The PDK used here is ASAP7 with modified .lib files: the timing, capacitance and power values were changed, while the .lef, .gds and wire RC files are unchanged. All results below are for the modified .lib, and differ from what the original PDK gives.

==> config.mk <==
export PLATFORM = asap7
export DESIGN_NAME = multicycle_control
export DESIGN_NICKNAME = d
export VERILOG_FILES = /design/src/rtl/multicycle_control.sv
export SDC_FILE = /design/constraint.sdc
export NUM_CORES = 1
export LEC_CHECK = 0
export BUFFER_PORTS_ARGS = -buffer_cell BUFx4_ASAP7_75t_R
export CAP_MARGIN = 10
export CORE_AREA = 1 1 6.2 5.4
export CORNER = TC
export CTS_BUF_LIST = BUFx4_ASAP7_75t_R BUFx8_ASAP7_75t_R BUFx16f_ASAP7_75t_R
export DETAILED_ROUTE_END_ITERATION = 10
export DIE_AREA = 0 0 7.2 6.4
export PLACE_DENSITY_LB_ADDON = 0.2
export SYNTH_ARGS = -nofsm -noshare
export SYNTH_HDL_FRONTEND = slang
export SYNTH_SLANG_ARGS = --single-unit
export TC_NLDM_LIB_FILES = /design/modified/asap7sc7p5t_AO_RVT_TT_nldm_211120.lib /design/modified/asap7sc7p5t_INVBUF_RVT_TT_nldm_220122.lib /design/modified/asap7sc7p5t_OA_RVT_TT_nldm_211120.lib /design/modified/asap7sc7p5t_SIMPLE_RVT_TT_nldm_211120.lib /design/modified/asap7sc7p5t_SEQ_RVT_TT_nldm_220123.lib
==> constraint.sdc <==
# times in ps, capacitances in fF
create_clock -name clk -period 270 [get_ports clk]
set_input_delay 27 -clock clk [delete_from_list [all_inputs] [get_ports clk]]
set_output_delay 27 -clock clk [all_outputs]
set_load 2 [all_outputs]
==> src/rtl/multicycle_control.sv <==
// Multi-cycle LEGv8 sequencer sharing one memory port between fetch and data access.
// Optional performance counters are enabled by defining MC_PERF_CNT_EN.
module multicycle_control #(
    parameter int OPC_W  = 11,
    parameter int BROP_W = 3,
    parameter logic [BROP_W-1:0] BCOND_OP_NONE   = BROP_W'(0),
    parameter logic [BROP_W-1:0] BCOND_OP_ZERO   = BROP_W'(1),
    parameter logic [BROP_W-1:0] BCOND_OP_BRANCH = BROP_W'(2)
) (
    input  logic              clk,
    input  logic              rst,
    input  logic [OPC_W-1:0]  opcode,
    input  logic              zero,
    input  logic              mem_ready,
    output logic              mem_req,
    output logic              mem_we,
    output logic              IorD,
    output logic              IRWrite,
    output logic              PCWrite,
    output logic              PCSrc,
    output logic              Reg2Loc,
    output logic              RegWrite,
    output logic              ALUSrc,
    output logic [1:0]        ALUOp,
    output logic [BROP_W-1:0] BranchOp,
    output logic [1:0]        MemtoReg,
    output logic              illegal
`ifdef MC_PERF_CNT_EN
   ,output logic [31:0]       perf_cycles,
    output logic [31:0]       perf_retired
`endif
);

    typedef enum logic [2:0] {
        S_FETCH  = 3'd0,
        S_DECODE = 3'd1,
        S_EXEC   = 3'd2,
        S_MEM    = 3'd3,
        S_WB     = 3'd4
    } state_t;

    typedef enum logic [2:0] {
        CL_LDUR  = 3'd0,
        CL_STUR  = 3'd1,
        CL_RTYPE = 3'd2,
        CL_CBZ   = 3'd3,
        CL_B     = 3'd4,
        CL_ILL   = 3'd5
    } cls_t;

    state_t r_state;
    state_t w_state_nxt;
    cls_t   r_cls;
    cls_t   w_cls;

    always_comb begin
        w_cls = CL_ILL;
        if (opcode == OPC_W'(11'h7C2))
            w_cls = CL_LDUR;
        else if (opcode == OPC_W'(11'h7C0))
            w_cls = CL_STUR;
        else if (opcode == OPC_W'(11'h458) || opcode == OPC_W'(11'h658) ||
                 opcode == OPC_W'(11'h450) || opcode == OPC_W'(11'h550))
            w_cls = CL_RTYPE;
        else if (opcode[10:3] == 8'hB4)
            w_cls = CL_CBZ;
        else if (opcode[10:5] == 6'h05)
            w_cls = CL_B;
    end

    always_ff @(posedge clk) begin
        if (rst) begin
            r_state <= S_FETCH;
            r_cls   <= CL_ILL;
        end else begin
            r_state <= w_state_nxt;
            if (r_state == S_DECODE)
                r_cls <= w_cls;
        end
    end

    // zero never reaches this block: branch outcome only gates PCWrite
    always_comb begin
        w_state_nxt = r_state;
        unique case (r_state)
            S_FETCH:  if (mem_ready) w_state_nxt = S_DECODE;
            S_DECODE: w_state_nxt = (w_cls == CL_ILL) ? S_FETCH : S_EXEC;
            S_EXEC: begin
                if (r_cls == CL_LDUR || r_cls == CL_STUR)
                    w_state_nxt = S_MEM;
                else if (r_cls == CL_RTYPE)
                    w_state_nxt = S_WB;
                else
                    w_state_nxt = S_FETCH;
            end
            S_MEM: begin
                if (mem_ready)
                    w_state_nxt = (r_cls == CL_STUR) ? S_FETCH : S_WB;
            end
            S_WB:     w_state_nxt = S_FETCH;
            default:  w_state_nxt = S_FETCH;
        endcase
    end

    always_comb begin
        mem_req  = 1'b0;
        mem_we   = 1'b0;
        IorD     = 1'b0;
        IRWrite  = 1'b0;
        PCWrite  = 1'b0;
        PCSrc    = 1'b0;
        Reg2Loc  = 1'b0;
        RegWrite = 1'b0;
        ALUSrc   = 1'b0;
        ALUOp    = 2'b00;
        BranchOp = BCOND_OP_NONE;
        MemtoReg = 2'b00;
        illegal  = 1'b0;
        if (!rst) begin
            unique case (r_state)
                S_FETCH: begin
                    mem_req = 1'b1;
                    if (mem_ready) begin
                        IRWrite = 1'b1;
                        PCWrite = 1'b1;
                    end
                end
                S_DECODE: begin
                    Reg2Loc = (w_cls == CL_STUR) || (w_cls == CL_CBZ);
                    illegal = (w_cls == CL_ILL);
                end
                S_EXEC: begin
                    unique case (r_cls)
                        CL_LDUR, CL_STUR: ALUSrc = 1'b1;
                        CL_RTYPE:         ALUOp  = 2'b10;
                        CL_CBZ: begin
                            ALUOp    = 2'b01;
                            BranchOp = BCOND_OP_ZERO;
                            PCSrc    = 1'b1;
                            PCWrite  = zero;
                        end
                        CL_B: begin
                            BranchOp = BCOND_OP_BRANCH;
                            PCSrc    = 1'b1;
                            PCWrite  = 1'b1;
                        end
                        default: ;
                    endcase
                end
                S_MEM: begin
                    mem_req = 1'b1;
                    IorD    = 1'b1;
                    mem_we  = (r_cls == CL_STUR);
                end
                S_WB: begin
                    RegWrite = 1'b1;
                    MemtoReg = (r_cls == CL_LDUR) ? 2'b01 : 2'b00;
                end
                default: ;
            endcase
        end
    end

`ifdef MC_PERF_CNT_EN
    logic w_retire;

    // Last cycle of each legal instruction; ILL never leaves DECODE for EXEC
    assign w_retire = ((r_state == S_EXEC) && (r_cls == CL_CBZ || r_cls == CL_B)) ||
                      ((r_state == S_MEM) && (r_cls == CL_STUR) && mem_ready) ||
                      (r_state == S_WB);

    always_ff @(posedge clk) begin
        if (rst) begin
            perf_cycles  <= 32'd0;
            perf_retired <= 32'd0;
        end else begin
            perf_cycles <= perf_cycles + 32'd1;
            if (w_retire)
                perf_retired <= perf_retired + 32'd1;
        end
    end
`endif

endmodule

==> asap7_excerpts/config.mk <==
# From asap7/config.mk (excerpt)
# The design's config.mk overrides what is set with ?=.
export DONT_USE_CELLS          = *x1p*_ASAP7* *xp*_ASAP7*
export DONT_USE_CELLS          += SDF* ICG*
export IO_PLACER_H             ?= M4
export IO_PLACER_V             ?= M5
export MIN_ROUTING_LAYER       ?= M2
export MIN_CLK_ROUTING_LAYER   ?= M4
export MAX_ROUTING_LAYER       ?= M7
==> asap7_excerpts/tech.lef <==
# From asap7/lef/asap7_tech_1x_201209.lef (excerpt)
LAYER M1
  TYPE ROUTING ;
  DIRECTION VERTICAL ;
  PITCH 0.036 ;
  WIDTH 0.018 ;
END M1
LAYER M2
  TYPE ROUTING ;
  DIRECTION HORIZONTAL ;
  WIDTH 0.018 ;
  PITCH 0.045 0.036 ;
END M2
LAYER M3
  TYPE ROUTING ;
  DIRECTION VERTICAL ;
  PITCH 0.036 ;
  WIDTH 0.018 ;
END M3
LAYER M4
  TYPE ROUTING ;
  DIRECTION HORIZONTAL ;
  PITCH 0.048 ;
  WIDTH 0.024 ;
END M4
LAYER M5
  TYPE ROUTING ;
  DIRECTION VERTICAL ;
  PITCH 0.048 ;
  WIDTH 0.024 ;
END M5
LAYER M6
  TYPE ROUTING ;
  DIRECTION HORIZONTAL ;
  PITCH 0.064 ;
  WIDTH 0.032 ;
END M6
LAYER M7
  TYPE ROUTING ;
  DIRECTION VERTICAL ;
  PITCH 0.064 ;
  WIDTH 0.032 ;
  TYPE ROUTING ;
  DIRECTION VERTICAL ;
END M7
# From asap7/lef/asap7sc7p5t_28_R_1x_220121a.lef (excerpt)
SITE asap7sc7p5t
  CLASS CORE ;
  SIZE 0.054 BY 0.270 ;
END asap7sc7p5t
==> asap7_excerpts/setRC.tcl <==
# From asap7/setRC.tcl (excerpt)
# kohm/um and fF/um, for estimates until the routed wires are extracted.
set_layer_rc -layer M2 -resistance 4.62311E-02 -capacitance 1.84542E-01
set_layer_rc -layer M3 -resistance 3.63251E-02 -capacitance 1.53955E-01
set_layer_rc -layer M4 -resistance 2.03083E-02 -capacitance 1.89434E-01
set_layer_rc -layer M5 -resistance 1.93005E-02 -capacitance 1.71593E-01
set_layer_rc -layer M6 -resistance 1.18619E-02 -capacitance 1.76146E-01
set_layer_rc -layer M7 -resistance 1.25311E-02 -capacitance 1.47030E-01
set_wire_rc -signal -resistance 3.23151E-02 -capacitance 1.73323E-01
set_wire_rc -clock -resistance 5.13971E-02 -capacitance 1.44549E-01
==> asap7_excerpts/modified/cells.lib <==
/* modified .lib: these are not the original PDK's values */
/* Excerpt of the modified library that the flow read. It holds, for a selection of cell families,
   the type with the most total area after synthesis. Some cells of the worst setup path after
   layout are included. Delay tables are given for some arcs of that path, cut to the rows and
   columns near its slews and loads. Further tables are examples, with their first few index points
   only. Units and nominal conditions, the same in each file, are given once. Everything else is
   left out. */
/* /design/modified/asap7sc7p5t_AO_RVT_TT_nldm_211120.lib (modified) */
library (asap7sc7p5t_AO_RVT_TT_nldm_211120) {
  delay_model : table_lookup;
  capacitive_load_unit (1,ff);
  leakage_power_unit : "1pW";
  time_unit : "1ps";
  voltage_unit : "1V";
  nom_voltage : 0.7;
  lu_table_template (delay_template_7x7_x1) {
    variable_1 : input_net_transition;
    variable_2 : total_output_net_capacitance;
  }
  power_lut_template (power_template_7x7_x1) {
    variable_1 : input_transition_time;
    variable_2 : total_output_net_capacitance;
  }
  cell (AO21x1_ASAP7_75t_R) {
    area : 0.08748;
    leakage_power () {
      value : 105.56;
    }
    pin (Y) {
      direction : output;
      function : "(A1 * A2) + (B)";
      timing () {
        related_pin : "A1";
        timing_sense : positive_unate;
        timing_type : combinational;
        cell_rise (delay_template_7x7_x1) {
          index_1 ("5, 10, 20");
          index_2 ("0.72, 1.44, 2.88");
          values ( \
            "15.3139, 18.3197, 23.7814", \
            "16.3315, 19.3358, 24.7925", \
            "18.2006, 21.2081, 26.6759" \
          );
        }
      }
      internal_power () {
        related_pin : "B";
        when : "(!A1 * !A2)";
        rise_power (power_template_7x7_x1) {
          index_1 ("5, 10, 20");
          index_2 ("0.72, 1.44, 2.88");
          values ( \
            "0.147565, 0.153484, 0.15833", \
            "0.141492, 0.147076, 0.1521", \
            "0.135541, 0.140247, 0.146587" \
          );
        }
      }
    }
    pin (A1) {
      direction : input;
      capacitance : 0.594947;
    }
    pin (A2) {
      direction : input;
      capacitance : 0.609921;
    }
    pin (B) {
      direction : input;
      capacitance : 0.610689;
    }
  }
}
/* /design/modified/asap7sc7p5t_INVBUF_RVT_TT_nldm_220122.lib (modified) */
library (asap7sc7p5t_INVBUF_RVT_TT_nldm_211120) {
  lu_table_template (delay_template_7x7_x1) {
    variable_1 : input_net_transition;
    variable_2 : total_output_net_capacitance;
  }
  power_lut_template (power_template_7x7_x1) {
    variable_1 : input_transition_time;
    variable_2 : total_output_net_capacitance;
  }
  cell (BUFx2_ASAP7_75t_R) {
    area : 0.0729;
    leakage_power () {
      value : 68.213;
    }
    pin (Y) {
      direction : output;
      function : "A";
    }
    pin (A) {
      direction : input;
      capacitance : 0.710591;
    }
  }
  cell (BUFx3_ASAP7_75t_R) {
    area : 0.08748;
    pin (Y) {
      direction : output;
      function : "A";
      timing () {
        related_pin : "A";
        timing_sense : positive_unate;
        timing_type : combinational;
        cell_rise (delay_template_7x7_x1) {
          index_1 ("20, 40");
          index_2 ("1.44, 2.88");
          values ( \
            "26.3151, 29.3741", \
            "33.059, 36.209" \
          );
        }
      }
    }
    pin (A) {
      direction : input;
      capacitance : 0.837355;
    }
  }
  cell (BUFx4f_ASAP7_75t_R) {
    area : 0.11664;
    pin (Y) {
      direction : output;
      function : "A";
      timing () {
        related_pin : "A";
        timing_sense : positive_unate;
        timing_type : combinational;
        cell_rise (delay_template_7x7_x1) {
          index_1 ("10, 20, 40");
          index_2 ("2.88, 5.76");
          values ( \
            "23.4014, 27.692", \
            "27.6661, 31.9048", \
            "34.255, 38.6267" \
          );
        }
      }
    }
    pin (A) {
      direction : input;
      capacitance : 1.33557;
    }
  }
  cell (INVx1_ASAP7_75t_R) {
    area : 0.04374;
    leakage_power () {
      value : 34.788;
    }
    pin (Y) {
      direction : output;
      function : "!A";
      timing () {
        related_pin : "A";
        timing_sense : negative_unate;
        timing_type : combinational;
        cell_rise (delay_template_7x7_x1) {
          index_1 ("5, 10, 20");
          index_2 ("0.72, 1.44");
          values ( \
            "5.80201, 8.26665", \
            "7.30746, 9.75736", \
            "9.73829, 12.8256" \
          );
        }
      }
      internal_power () {
        related_pin : "A";
        rise_power (power_template_7x7_x1) {
          index_1 ("5, 10");
          index_2 ("0.72, 1.44");
          values ( \
            "0.137381, 0.140975", \
            "0.131348, 0.134739" \
          );
        }
      }
    }
    pin (A) {
      direction : input;
      capacitance : 0.911294;
    }
  }
}
/* /design/modified/asap7sc7p5t_OA_RVT_TT_nldm_211120.lib (modified) */
library (asap7sc7p5t_OA_RVT_TT_nldm_211120) {
  lu_table_template (delay_template_7x7_x1) {
    variable_1 : input_net_transition;
    variable_2 : total_output_net_capacitance;
  }
  cell (OAI21x1_ASAP7_75t_R) {
    area : 0.11664;
    leakage_power () {
      value : 96.6586;
    }
    pin (Y) {
      direction : output;
      function : "(!A1 * !A2) + (!B)";
      timing () {
        related_pin : "A1";
        timing_sense : negative_unate;
        timing_type : combinational;
        cell_rise (delay_template_7x7_x1) {
          index_1 ("5, 10, 20");
          index_2 ("0.72, 1.44");
          values ( \
            "8.88518, 11.336", \
            "10.1898, 12.6652", \
            "12.8959, 15.4998" \
          );
        }
      }
    }
    pin (A1) {
      direction : input;
      capacitance : 1.50174;
    }
    pin (A2) {
      direction : input;
      capacitance : 1.28587;
    }
    pin (B) {
      direction : input;
      capacitance : 1.68843;
    }
  }
}
/* /design/modified/asap7sc7p5t_SIMPLE_RVT_TT_nldm_211120.lib (modified) */
library (asap7sc7p5t_SIMPLE_RVT_TT_nldm_211120) {
  lu_table_template (delay_template_7x7_x1) {
    variable_1 : input_net_transition;
    variable_2 : total_output_net_capacitance;
  }
  cell (AND2x2_ASAP7_75t_R) {
    area : 0.08748;
    pin (Y) {
      direction : output;
      function : "(A * B)";
      timing () {
        related_pin : "A";
        timing_sense : positive_unate;
        timing_type : combinational;
        cell_rise (delay_template_7x7_x1) {
          index_1 ("10, 20, 40, 80");
          index_2 ("1.44, 2.88, 5.76");
          values ( \
            "27.0981, 31.7876, 39.9913", \
            "30.1285, 34.81, 42.9927", \
            "35.1112, 39.8709, 48.1764", \
            "42.2696, 47.2332, 55.6048" \
          );
        }
      }
    }
    pin (A) {
      direction : input;
      capacitance : 0.517159;
    }
    pin (B) {
      direction : input;
      capacitance : 0.563165;
    }
  }
  cell (AND4x1_ASAP7_75t_R) {
    area : 0.10206;
    leakage_power () {
      value : 82.915;
    }
    pin (Y) {
      direction : output;
      function : "(A * B * C * D)";
    }
    pin (A) {
      direction : input;
      capacitance : 0.636243;
    }
    pin (B) {
      direction : input;
      capacitance : 0.591197;
    }
    pin (C) {
      direction : input;
      capacitance : 0.587755;
    }
    pin (D) {
      direction : input;
      capacitance : 0.607524;
    }
  }
  cell (AND5x1_ASAP7_75t_R) {
    area : 0.11664;
    pin (Y) {
      direction : output;
      function : "(A * B * C * D * E)";
      timing () {
        related_pin : "A";
        timing_sense : positive_unate;
        timing_type : combinational;
        cell_rise (delay_template_7x7_x1) {
          index_1 ("10, 20, 40");
          index_2 ("5.76, 11.52");
          values ( \
            "73.0261, 103.6", \
            "76.0261, 106.643", \
            "82.9667, 113.604" \
          );
        }
      }
    }
    pin (A) {
      direction : input;
      capacitance : 0.551536;
    }
    pin (B) {
      direction : input;
      capacitance : 0.500398;
    }
    pin (C) {
      direction : input;
      capacitance : 0.499405;
    }
    pin (D) {
      direction : input;
      capacitance : 0.500945;
    }
    pin (E) {
      direction : input;
      capacitance : 0.540376;
    }
  }
  cell (NAND2x1_ASAP7_75t_R) {
    area : 0.08748;
    leakage_power () {
      value : 72.076;
    }
    pin (Y) {
      direction : output;
      function : "(!A) + (!B)";
      timing () {
        related_pin : "B";
        timing_sense : negative_unate;
        timing_type : combinational;
        cell_fall (delay_template_7x7_x1) {
          index_1 ("10, 20");
          index_2 ("1.44, 2.88");
          values ( \
            "12.2267, 17.1533", \
            "15.5995, 21.1174" \
          );
        }
      }
    }
    pin (A) {
      direction : input;
      capacitance : 1.41596;
    }
    pin (B) {
      direction : input;
      capacitance : 1.41617;
    }
  }
  cell (NOR2x1_ASAP7_75t_R) {
    area : 0.08748;
    leakage_power () {
      value : 88.6278;
    }
    pin (Y) {
      direction : output;
      function : "(!A * !B)";
      timing () {
        related_pin : "B";
        timing_sense : negative_unate;
        timing_type : combinational;
        cell_rise (delay_template_7x7_x1) {
          index_1 ("10, 20, 40");
          index_2 ("1.44, 2.88");
          values ( \
            "16.1663, 23.3329", \
            "20.098, 27.4612", \
            "25.9257, 35.383" \
          );
        }
      }
    }
    pin (A) {
      direction : input;
      capacitance : 1.1816;
    }
    pin (B) {
      direction : input;
      capacitance : 1.20027;
    }
  }
  cell (OR2x2_ASAP7_75t_R) {
    area : 0.08748;
    leakage_power () {
      value : 156.193;
    }
    pin (Y) {
      direction : output;
      function : "(A) + (B)";
      timing () {
        related_pin : "A";
        timing_sense : positive_unate;
        timing_type : combinational;
        cell_rise (delay_template_7x7_x1) {
          index_1 ("5, 10, 20");
          index_2 ("1.44, 2.88, 5.76");
          values ( \
            "20.3722, 24.0869, 30.7321", \
            "22.3147, 26.047, 32.6952", \
            "26.0224, 29.7065, 36.352" \
          );
        }
      }
    }
    pin (A) {
      direction : input;
      capacitance : 0.648598;
    }
    pin (B) {
      direction : input;
      capacitance : 0.666578;
    }
  }
  cell (TIELOx1_ASAP7_75t_R) {
    area : 0.04374;
    leakage_power () {
      value : 1.67215;
    }
    pin (L) {
      direction : output;
      function : "0";
    }
  }
  cell (XNOR2x2_ASAP7_75t_R) {
    area : 0.16038;
    leakage_power () {
      value : 118.269;
    }
    pin (Y) {
      direction : output;
      function : "(A * B) + (!A * !B)";
      timing () {
        related_pin : "A";
        timing_sense : positive_unate;
        timing_type : combinational;
        when : "B";
        cell_rise (delay_template_7x7_x1) {
          index_1 ("5, 10, 20");
          index_2 ("1.44, 2.88, 5.76");
          values ( \
            "25.4723, 29.7711, 37.1535", \
            "26.8153, 31.1136, 38.4975", \
            "29.4304, 33.7144, 41.0708" \
          );
        }
      }
    }
    pin (A) {
      direction : input;
      capacitance : 1.18664;
    }
    pin (B) {
      direction : input;
      capacitance : 1.14722;
    }
  }
}
/* /design/modified/asap7sc7p5t_SEQ_RVT_TT_nldm_220123.lib (modified) */
library (asap7sc7p5t_SEQ_RVT_TT_nldm_220123) {
  lu_table_template (delay_template_7x7) {
    variable_1 : input_net_transition;
    variable_2 : total_output_net_capacitance;
  }
  power_lut_template (passive_power_template_7x1) {
    variable_1 : input_transition_time;
  }
  cell (DFFHQNx1_ASAP7_75t_R) {
    area : 0.2916;
    leakage_power () {
      value : 209.061;
    }
    pin (QN) {
      direction : output;
      function : "IQN";
    }
    pin (CLK) {
      direction : input;
      capacitance : 0.707357;
      internal_power () {
        when : "(!D * !QN)";
        fall_power (passive_power_template_7x1) {
          index_1 ("5, 10, 20");
          values ( \
            "0.74025, 0.735822, 0.728213" \
          );
        }
      }
    }
    pin (D) {
      direction : input;
      capacitance : 0.832645;
    }
    ff (IQN,IQNN) {
      clocked_on : "CLK";
      next_state : "!D";
    }
  }
  cell (DFFHQNx2_ASAP7_75t_R) {
    area : 0.30618;
    pin (QN) {
      direction : output;
      function : "IQN";
      timing () {
        related_pin : "CLK";
        timing_sense : non_unate;
        timing_type : rising_edge;
        cell_rise (delay_template_7x7) {
          index_1 ("10, 20");
          index_2 ("1.44, 2.88, 5.76");
          values ( \
            "62.0341, 68.3411, 78.2493", \
            "65.6185, 71.9331, 81.844" \
          );
        }
      }
    }
    pin (CLK) {
      direction : input;
      capacitance : 0.70754;
    }
    pin (D) {
      direction : input;
      capacitance : 0.832953;
    }
    ff (IQN,IQNN) {
      clocked_on : "CLK";
      next_state : "!D";
    }
  }
}
# results with the modified .lib
* The excerpt's cells in the synthesized netlist
** Cells by type
- DFFHQNx1 :: number 6, total area 1.750 um^2
- INVx1 :: number 13, total area 0.569 um^2
- AO21x1 :: number 6, total area 0.525 um^2
- OR2x2 :: number 6, total area 0.525 um^2
- AND4x1 :: number 5, total area 0.510 um^2
- AND2x2 :: number 5, total area 0.437 um^2
- BUFx2 :: number 4, total area 0.292 um^2
- NAND2x1 :: number 3, total area 0.262 um^2
- NOR2x1 :: number 3, total area 0.262 um^2
- AND5x1 :: number 2, total area 0.233 um^2
- OAI21x1 :: number 2, total area 0.233 um^2
- XNOR2x2 :: number 1, total area 0.160 um^2
- TIELOx1 :: number 1, total area 0.044 um^2
- types not in the excerpt (14) :: number 25, total area 2.931 um^2
- all cells :: number 82, total area 8.733 um^2

* Worst setup path after layout, arc by arc
With extracted wires. A load is pins plus wire; the timer also models wire resistance, so a delay can differ from the table's value at that load.
** Start of the path
- Kind :: register to output
- Clock arrival at the launching flip-flop :: 62.7 ps
** Arcs
- DFFHQNx2 :: pins CLK -> QN, edge in and out rise -> rise, wire delay to the input 0.0 ps, input slew 17.5 ps, load capacitance 3.95 fF, cell delay 74.6 ps
- BUFx3 :: pins A -> Y, edge in and out rise -> rise, wire delay to the input 0.3 ps, input slew 37.8 ps, load capacitance 2.29 fF, cell delay 34.0 ps
- NAND2x1 :: pins B -> Y, edge in and out rise -> fall, wire delay to the input 0.4 ps, input slew 15.6 ps, load capacitance 2.08 fF, cell delay 16.4 ps
- NOR2x1 :: pins B -> Y, edge in and out fall -> rise, wire delay to the input 0.2 ps, input slew 26.3 ps, load capacitance 1.66 fF, cell delay 23.1 ps
- AND2x2 :: pins A -> Y, edge in and out rise -> rise, wire delay to the input 0.1 ps, input slew 28.9 ps, load capacitance 2.15 fF, cell delay 34.6 ps
- AND5x1 :: pins A -> Y, edge in and out rise -> rise, wire delay to the input 0.2 ps, input slew 19.9 ps, load capacitance 1.48 fF, cell delay 53.2 ps
- BUFx4f :: pins A -> Y, edge in and out rise -> rise, wire delay to the input 0.1 ps, input slew 29.5 ps, load capacitance 2.15 fF, cell delay 29.6 ps
** End of the path
- Arrival :: 329.7 ps
- Required time :: 243.0 ps
- Setup slack :: -86.7 ps

# results with the modified .lib
==> results.ini <==
[status]
violations = setup timing
status = finished with violations

[synthesis]
seq_area_frac_synth_pct = 20.03
synth_comb_area_leader = simple AND/OR/NAND/NOR gates
ys_warn_count = 1
synth-compound-area-share_pct = 23.87
syn_area_sq_um = 8.733
synth_xor_xnor_area_share_pct = 1.836
yosys.area_share.simple_pct = 43.24
syn_inst = 82
synth.avg_cell_area_sq_um = 0.1065
synth_adder_area_share_pct = 0
ys_types = 27
synth_seq_cells = 6

[timing]
fmax_ghz = 2.804
maxSlewViolCount = 0
setup_viol = 18
period_minus_slack_ps = 356.7
tightest_slew_ps = 53.57
skew_ps = 2.302
rsz0062_at_grt = yes
fin_crit_sh_pct = 132.1
tns_ps = -1063
setup_ws_ps = -86.67
hold_violations = 0
worst_slew_margin_rel_pct = 83.26

[placement]
gp_congestion = 0.4752
dpl-instance-area_sq_um = 13.85
dpl.hpwl_um = 183.4
numPortBuffers = 29

[clock_tree]
htreeDepth = 1
ctsHoldBuffers = 0
clock_path_buffers = 2
cts_tree = built
clk_latency_ps = 64
cts.sinks = 6
root_buffer = BUFx4
numCtsBuffers = 3
cts.clk_slew.worst_paths_ps = 19

[floorplan]
start_util_pct = 39.41
rows = 16
die_h_um = 6.400
ioPinCount = 32
dieWidth_um = 7.200
dieArea_sq_um = 46.08
core_area_sq_um = 22.16

[global_route]
grt_overflow = 0
track_usage_pct = 6.474
grt_pass1_wl_um = 380
grt_max_degree = 8
grt_pass1_vias = 926

[detailed_routing]
drt-initial-drc-count = 11
postRouteWirelength_um = 235
routedWlPerCell_um = 1.424
drt_pass1_iterations = 2
drc = 0
num_vias = 946
antenna_left = 0
via_per_inst = 5.733

[final_layout]
nFillCells = 141
syn_to_final_growth_pct = 76.30
mostFrequentLayoutCell = BUFx4
nets = 149
fin_area_sq_um = 15.40
antenna_cells = 0
drive_above_1_share_pct = 58.65
final_cell_mix = BUFx4 (21), BUFx3 (19), INVx1 (11)

[worst_setup_path]
crit_required_ps = 243
reg2regPathDepth = 7
crit_fanout = 3
cp_data_arrival_time_ps = 330
worstSetupPathType = reg2out
end_kind = primary output
start_kind = register

[worst_hold_path]
hp-class = in2reg
min_path_cells = 3

[power_and_ir_drop]
p_per_area_nw_per_um2 = 7895
ir_worst_vdd_mv = 4.514
p_leak_nw = 12.09

[flow_run]
drv_cap = 0

==> registers in the layout, summed over array words and instances (netlist names) <==
name / count
r_cls: 3
r_state: 3
==> layout make-up <==
type / count / area (sq um) / area share [%]
tap: 32 / 0.9331 / 6.061
multi-input combinational: 57 / 6.313 / 41.00
clock buffer: 4 / 0.4082 / 2.652
inverter: 14 / 0.6561 / 4.261
sequential: 6 / 1.764 / 11.46
timing repair buffer: 50 / 5.234 / 34.00
tie: 2 / 0.08748 / 0.5682
==> critical path: stages (launching register included) <==
cell      delay, ps
DFFHQNx2         75
BUFx3            34
NAND2x1          16
NOR2x1           23
AND2x2           35
AND5x1           53
BUFx4f           30
==> cells by family after synthesis <==
group                     Yosys count
AOI/OAI and AO/OA                  17
xor gates and xnor gates            1
buffers and inverters              18
DFF                                 6
other                               1
and+or+nand+nor                    39
==> per-layer routing <==
layer / global-route usage (%) / vias up / wire length, um
M1: - / 389 / -
M2: 13.23 / 478 / 88
M3: 11.95 / 62 / 106
M4: 4.078 / 17 / 29
M5: 2.762 / 0 / 10
M6: 0 / 0 / 0
M7: 0 / - / 0
==> per-stage QoR <==
stage          instances  hold WS (ps)  power, mW  setup slack, ps  util (%)
4_1_cts              164         15.17     0.1211           -81.69     68.68
2_1_floorplan         83         17.54    0.05409           -13.52         -
5_1_grt              165         15.94     0.1244           -94.06     69.47
3_5_place_dp         156         80.00    0.07016           -30.94     62.50
3_3_place_gp         156         78.68    0.07005           -27.99     62.50
6_report             165         15.79     0.1215           -86.67     69.47
==> synthesized netlist by cell type (all sizes together) <==
| master | count | area (sq um) |
|---|---|---|
| OR3 | 4 | 0.3499 |
| AND3 | 4 | 0.3499 |
| NAND2 | 3 | 0.2624 |
| BUF | 4 | 0.2916 |
| OA211 | 1 | 0.1166 |
| OR2 | 6 | 0.5249 |
| OAI21 | 2 | 0.2333 |
| NAND3 | 1 | 0.1604 |
| AND5 | 2 | 0.2333 |
| NOR2 | 3 | 0.2624 |
| TIELO | 1 | 0.04374 |
| AO221 | 1 | 0.1458 |
| AND4 | 8 | 0.8602 |
| XNOR2 | 1 | 0.1604 |
| OR4 | 1 | 0.1021 |
| AO31 | 1 | 0.2333 |
| OR5 | 2 | 0.2333 |
| AOI211 | 2 | 0.3499 |
| AOI21 | 2 | 0.2333 |
| AO21 | 6 | 0.5249 |
| DFFHQN | 6 | 1.750 |
| OA21 | 1 | 0.1021 |
| INV | 14 | 0.6269 |
| OA22 | 1 | 0.1458 |
| AND2 | 5 | 0.4374 |
==> power breakdown <==
| group | total, mW | leakage [nW] | switching, mW | internal (mW) |
|---|---|---|---|---|
| Combinational | 0.0342 | 10.6 | 0.0135 | 0.0207 |
| Clock | 0.0504 | 0.239 | 0.0149 | 0.0355 |
| Sequential | 0.0370 | 1.25 | 0.00139 | 0.0356 |
| Total | 0.122 | 12.1 | 0.0298 | 0.0918 |
==> timing repair <==
action                     4_1_cts  5_1_grt
setup endpoints to repair       15       17
setup buffers                    4        1
gates resized for setup         20        3
pin swaps                       12        8
==> final timing paths <==
check / start / to / slack (ps)
setup / recovery: r_state[1] / Reg2Loc / -87
hold / removal: mem_ready / r_state[0] / 16
setup reg to reg: r_state[1] / r_state[1] / -13
hold reg to reg: r_cls[1] / r_cls[1] / 86
Power figures use the tool's default switching activity.
